File: config.mk
export PLATFORM = asap7
export DESIGN_NAME = arbitro_ram_caracteres
export DESIGN_NICKNAME = d
export VERILOG_FILES = /design/src/rtl/arbitro_ram_caracteres.sv
export SDC_FILE = /design/constraint.sdc
export NUM_CORES = 1
export LEC_CHECK = 0
export ABC_AREA = 1
export BUFFER_PORTS_ARGS = -buffer_cell BUFx4_ASAP7_75t_R
export CAP_MARGIN = 20
export CORE_MARGIN = 3
export CORE_UTILIZATION = 59
export CORNER = TC
export DETAILED_ROUTE_END_ITERATION = 16
export GPL_TIMING_DRIVEN = 0
export PLACE_DENSITY = 0.94
export SLEW_MARGIN = 20
export SYNTH_ARGS = -nofsm -noshare
export SYNTH_HDL_FRONTEND = slang
export SYNTH_SLANG_ARGS = --single-unit
File: constraint.sdc
# times in ps, capacitances in fF
create_clock -name clk -period 350 [get_ports clk]
set_clock_uncertainty 20 [all_clocks]
set_input_delay 35 -clock clk [delete_from_list [all_inputs] [get_ports clk]]
set_output_delay 35 -clock clk [all_outputs]
set_load 1 [all_outputs]
File: src/rtl/arbitro_ram_caracteres.sv
// ---------------------------------------------------------------------------
// arbitro_ram_caracteres
//   Shares the single-port character RAM (on-screen time/date/timer text)
//   between the VGA text renderer (reader) and the RTC update logic
//   (writer). RTC writes are queued in a small FIFO and drained in free RAM
//   cycles. Reads win during active video; queued writes win during blanking.
//
// Ports
//   clk, reset          system clock, asynchronous active-low reset
//   video_on            active-video flag (selects the priority)
//   rd_req/rd_addr      renderer read request (one cycle per read)
//   rd_data/rd_valid    read result, 3 cycles after rd_req
//   wr_req/wr_addr/     RTC write request and payload
//   wr_data
//   wr_ack              pulse: write of the previous cycle was queued
//   wr_full/busy        FIFO full / FIFO not empty
//   overflow            sticky: a write was dropped because the FIFO was full
//   ram_en/ram_we/      registered RAM port
//   ram_addr/ram_din
//   ram_dout            RAM read data, one-cycle latency
// ---------------------------------------------------------------------------
module arbitro_ram_caracteres #(
    parameter int ADDR_W     = 6,
    parameter int DATA_W     = 8,
    parameter int FIFO_DEPTH = 4
) (
    input  logic              clk,
    input  logic              reset,
    input  logic              video_on,
    input  logic              rd_req,
    input  logic [ADDR_W-1:0] rd_addr,
    output logic [DATA_W-1:0] rd_data,
    output logic              rd_valid,
    input  logic              wr_req,
    input  logic [ADDR_W-1:0] wr_addr,
    input  logic [DATA_W-1:0] wr_data,
    output logic              wr_ack,
    output logic              wr_full,
    output logic              busy,
    output logic              overflow,
    output logic              ram_en,
    output logic              ram_we,
    output logic [ADDR_W-1:0] ram_addr,
    output logic [DATA_W-1:0] ram_din,
    input  logic [DATA_W-1:0] ram_dout
);

    localparam int PTR_W  = $clog2(FIFO_DEPTH);
    localparam int CNT_W  = PTR_W + 1;
    localparam int STAGES = 2;

    typedef struct packed {
        logic [ADDR_W-1:0] addr;
        logic [DATA_W-1:0] data;
    } wr_ent_t;

    wr_ent_t           r_fifo [FIFO_DEPTH];
    logic [PTR_W-1:0]  r_wptr;
    logic [PTR_W-1:0]  r_rptr;
    logic [CNT_W-1:0]  r_count;
    logic [STAGES:0]   r_vld_pipe;

    logic    w_full;
    logic    w_empty;
    logic    w_push;
    logic    w_rd_grant;
    logic    w_wr_grant;
    wr_ent_t w_head;

    // Full/empty come from the registered count, so a same-cycle pop never
    // frees a slot for a push, and a same-cycle push is never visible to
    // the arbiter (no bypass).
    assign w_full  = (r_count == CNT_W'(FIFO_DEPTH));
    assign w_empty = (r_count == '0);
    assign w_push  = wr_req & ~w_full;
    assign w_head  = r_fifo[r_rptr];

    assign wr_full  = w_full;
    assign busy     = ~w_empty;
    assign rd_valid = r_vld_pipe[STAGES];

    always_comb begin
        w_rd_grant = 1'b0;
        w_wr_grant = 1'b0;
        if (video_on) begin
            w_rd_grant = rd_req;
            w_wr_grant = ~rd_req & ~w_empty;
        end else begin
            // Blanking: a losing read is simply dropped, never retried.
            w_wr_grant = ~w_empty;
            w_rd_grant = rd_req & w_empty;
        end
    end

    // FIFO storage needs no reset: only entries covered by r_count are read.
    always_ff @(posedge clk) begin
        if (w_push)
            r_fifo[r_wptr] <= '{addr: wr_addr, data: wr_data};
    end

    always_ff @(posedge clk or negedge reset) begin
        if (!reset) begin
            r_wptr   <= '0;
            r_rptr   <= '0;
            r_count  <= '0;
            wr_ack   <= 1'b0;
            overflow <= 1'b0;
        end else begin
            if (w_push)
                r_wptr <= r_wptr + PTR_W'(1);
            if (w_wr_grant)
                r_rptr <= r_rptr + PTR_W'(1);
            r_count  <= r_count + CNT_W'(w_push) - CNT_W'(w_wr_grant);
            wr_ack   <= w_push;
            overflow <= overflow | (wr_req & w_full);
        end
    end

    // RAM port: on idle cycles only the strobes drop; address and write
    // data keep their last values.
    always_ff @(posedge clk or negedge reset) begin
        if (!reset) begin
            ram_en   <= 1'b0;
            ram_we   <= 1'b0;
            ram_addr <= '0;
            ram_din  <= '0;
        end else if (w_rd_grant) begin
            ram_en   <= 1'b1;
            ram_we   <= 1'b0;
            ram_addr <= rd_addr;
        end else if (w_wr_grant) begin
            ram_en   <= 1'b1;
            ram_we   <= 1'b1;
            ram_addr <= w_head.addr;
            ram_din  <= w_head.data;
        end else begin
            ram_en   <= 1'b0;
            ram_we   <= 1'b0;
        end
    end

    // Read pipeline: [0] RAM port driven, [1] ram_dout valid, [2] rd_valid.
    always_ff @(posedge clk or negedge reset) begin
        if (!reset) begin
            r_vld_pipe <= '0;
            rd_data    <= '0;
        end else begin
            r_vld_pipe <= {r_vld_pipe[STAGES-1:0], w_rd_grant};
            if (r_vld_pipe[STAGES-1])
                rd_data <= ram_dout;
        end
    end

endmodule
==> summary.txt <==
Worst setup path
  • Reg2reg end: r_count[2]
  • Worst path depth: 6
  • Crit Path Category: reg2reg
  • CP bufs+invs: 1
  • Critical path's slowest cell: DFFASRHQNx1
  • R2R setup slack: approximately 20 ps
  • CP cell instances: NAND2x1 -> OAI21x1 -> BUFx2 -> NAND2x1 -> FAx1 -> XOR2x2
  • CP dominant cell by count: NAND2x1
  • Crit path max fanout: 10
  • CP top delay family: flip-flops
  • Crit start category: flip-flop
  • CP arrival: approximately 360 ps
  • Worst path required time: 381 ps
  • Cells on worst reg2reg path: 6
  • Crit-path max cell delay: 76 ps
  • Crit. End Element: flip-flop
  • Crit path from: r_count[0]
  • Reg-to-Reg Start: r_count[0]

Clock network
  • CTS root buf: BUFx4
  • # clock sinks: a little over 90
  • Num CTS Buffers: 9
  • Worst skew pair latency: 66 ps
  • Clk slew on worst S/H paths: 27 ps
  • CTS Buffer Depth: 2
  • CTS tree: done
  • Post-cts resize count: 0
  • H-tree depth: 3

Timing
  • Final hold viol count: 0
  • Max transition margin: 51.50%
  • Worst-Margin Slew: 155.2 ps
  • Max Slew Vio Count: 0
  • RSZ-0062 raised after global routing: no
  • Period minus WS final: approximately 330 ps
  • Maximum operating frequency: 3.034 GHz
  • Post-route clock period utilization: between 90 and 100%
  • TNS Setup: 0 ps
  • Final setup vio count: 0

Flow run
  • Max Cap Violations: 0

Cells and area
  • Area Growth Syn to Fin: 23.60%
  • Proportion of layout cells with a drive suffix above 1: 28.47%
  • Final core utilization: 76.44%
  • # diodes: 0
  • Most frequent cells in the layout: INVx1, OAI21x1, BUFx2
  • Nets: 749
  • Most common cell after layout, fill and taps aside: INVx1

Worst hold path
  • Min-delay src: wr_data[0]
  • Hold Crit Depth: 4
  • HP Class: in2reg
  • Hold Path End: r_fifo[3][0]

Die
  • Die Height: 16.97 microns
  • Die area: 288.0 sq um
  • Core footprint: approximately 110 sq um
  • # IOs: 62
  • Initial Util: 61.84%
  • Die W: 16.97 microns
  • Row cnt: 39

Place
  • Final GP Congestion: 0.5654
  • HPWL after DPL: 1.154 mm
  • IO buf count: 61

Outcome
  • Status: complete, no violations

Detailed routing
  • Vias: around 5000
  • Antenna-violating nets left: 0
  • Via/cell ratio: 6.228
  • Pre-antenna DRT Iters: 3
  • Detailed-route DRC error count: 0
  • Starting DRT DRC Count: 80
  • Routed WL per cell: 1.887 microns
  • Drt total wl: 1.506 mm

Pwr
  • Comb power frac: 53.5%
  • Power Total: 0.001824 W
  • Seq pwr share: between 30% and 40%
  • Sw Ratio: a little over two fifths
  • Clock network fraction of total power: 10.8%
  • Internal power: ~0.0011 W
  • Pwr/cell area: 20780 nW/um^2
  • Net switching power: slightly below 0.0008 W
  • Pleak: 62.90 nW
  • Worst VDD drop: 0.01106 V

Global routing
  • Largest net degree at the start of global routing: 37
  • Number of global-route vias before repair: 4716
  • First-pass GRT wire length: 2.382 mm
  • All-Layer GR Usage: 6.385%
  • Grt ovf: 0

Synth
  • FFs w/ async S/R, synth: 39.13%
  • Largest cells by area after synthesis: DFFHQNx1, DFFASRHQNx1, OAI21x1, INVx1, NAND3x1
  • Share of the synthesized area in the top cell type: 22.99%
  • Ys flop type: DFFHQNx1
  • YS warnings: 1
  • Seq/Total Area, Yosys: a little over two fifths
  • Synth Instances: 542
  • Yosys reg bits: 92
  • Post-Syn Area: about 71 sq um
  • Largest area contributor in the netlist: DFFHQNx1
  • Yosys cell types: 23
  • Syn_area_per_cell: 0.1311 sq um
## power groups by stage
| stage | Sequential (W) | Combinational (W) | Clock [W] |
|---|---|---|---|
| finish | 0.000651 | 0.000977 | 0.000197 |
| floorplan | 0.000652 | 0.000776 | 0 |
| global route | 0.000660 | 0.00103 | 0.000206 |
| CTS | 0.000653 | 0.000970 | 0.000196 |
| detailed placement | 0.000666 | 0.000957 | 0 |
| global placement | 0.000660 | 0.000935 | 0 |
## cells in the mapped netlist (2+ instances only)
cell / instances
INVx1: 109
OAI21x1: 101
DFFHQNx1: 56
NOR2x1: 47
NAND2x1: 46
DFFASRHQNx1: 36
NAND3x1: 29
AO21x1: 27
BUFx2: 23
AOI21x1: 21
AND2x2: 15
XOR2x2: 8
BUFx3: 5
OA21x2: 5
AOI211x1: 3
BUFx4f: 3
OR3x1: 2
## worst reg2reg max path, delay by kind of cell (launching register included)
family	cells	stage delay, ps
buffers and inverters	1	50
adder cells (fa/ha/maj)	1	28
XOR/XNOR	1	39
flip-flops	1	76
AND/OR/NAND/NOR	2	68
AO/OA/AOI/OAI	1	34
## cell families (layout without fill, tap and decap cells)
group / after synthesis / in the layout / synth area share (%)
AO/OA/AOI/OAI: 157 / 157 / 24.82
buffers and inverters: 143 / 286 / 10.53
AND/OR/NAND/NOR: 140 / 140 / 20.30
flip-flops: 92 / 92 / 42.20
XOR/XNOR: 8 / 8 / 1.806
adder cells (fa/ha/maj): 1 / 1 / 0.2874
other: 1 / 36 / 0.06158
## cell type report
cell class | instances | area (sq um)
Tap cell | 78 | 2.274
Fill cell | 496 | 27.06
Tie cell | 36 | 1.575
Sequential cell | 92 | 29.98
Timing Repair Buffer | 127 | 11.07
Inverter | 111 | 4.899
Buffer | 32 | 2.581
Multi-Input combinational cell | 306 | 33.53
Clock inverter | 3 | 0.1895
Clock buffer | 13 | 1.706
## how the worst max path moves through the flow
| stage | to | slack [ps] |
|---|---|---|
| 6_report | r_count[2] | 20 |
| 5_1_grt | r_count[2] | 15 |
| 4_1_cts | r_count[2] | 4 |
| 3_5_place_dp | r_count[2] | 5 |
| 3_3_place_gp | r_count[2] | 15 |
| 2_1_floorplan | r_count[2] | 33 |
## per-stage QoR
stage | hold slack (ps) | cells | worst slack, ps | cell area [sq um]
floorplan | -6.163 | 577 | 33.40 | 72.56
global placement | 27.17 | 716 | 15.31 | 81.06
detailed placement | 27.25 | 716 | 5.257 | 81.06
CTS | 0.01983 | 785 | 4.256 | 86.82
global route | 0.4160 | 798 | 14.81 | 87.80
finish | 1.476 | 798 | 20.39 | 87.80
## metal layers
layer	up-vias	GRT usage (%)	routed length (microns)
M1	1984	-	-
M2	2704	13.98	524
M3	245	13.30	770
M4	35	1.664	163
M5	2	1.870	47
M6	0	0	0
M7	-	0	0
## state kept, by name, summed over array words and instances (netlist names), 2 cells and up
name,cells
r_wptr,2
r_vld_pipe,3
r_count,3
ram_din,8
ram_addr,6
r_rptr,2
r_fifo,56
rd_data,8
## what timing repair did
action,4_1_cts,5_1_grt
hold endpoints to repair,108,16
endpoints found under the setup margin,0,1
hold buffers,53,11
setup buffers,0,2
No activity file was read; power rests on OpenSTA's default activity.
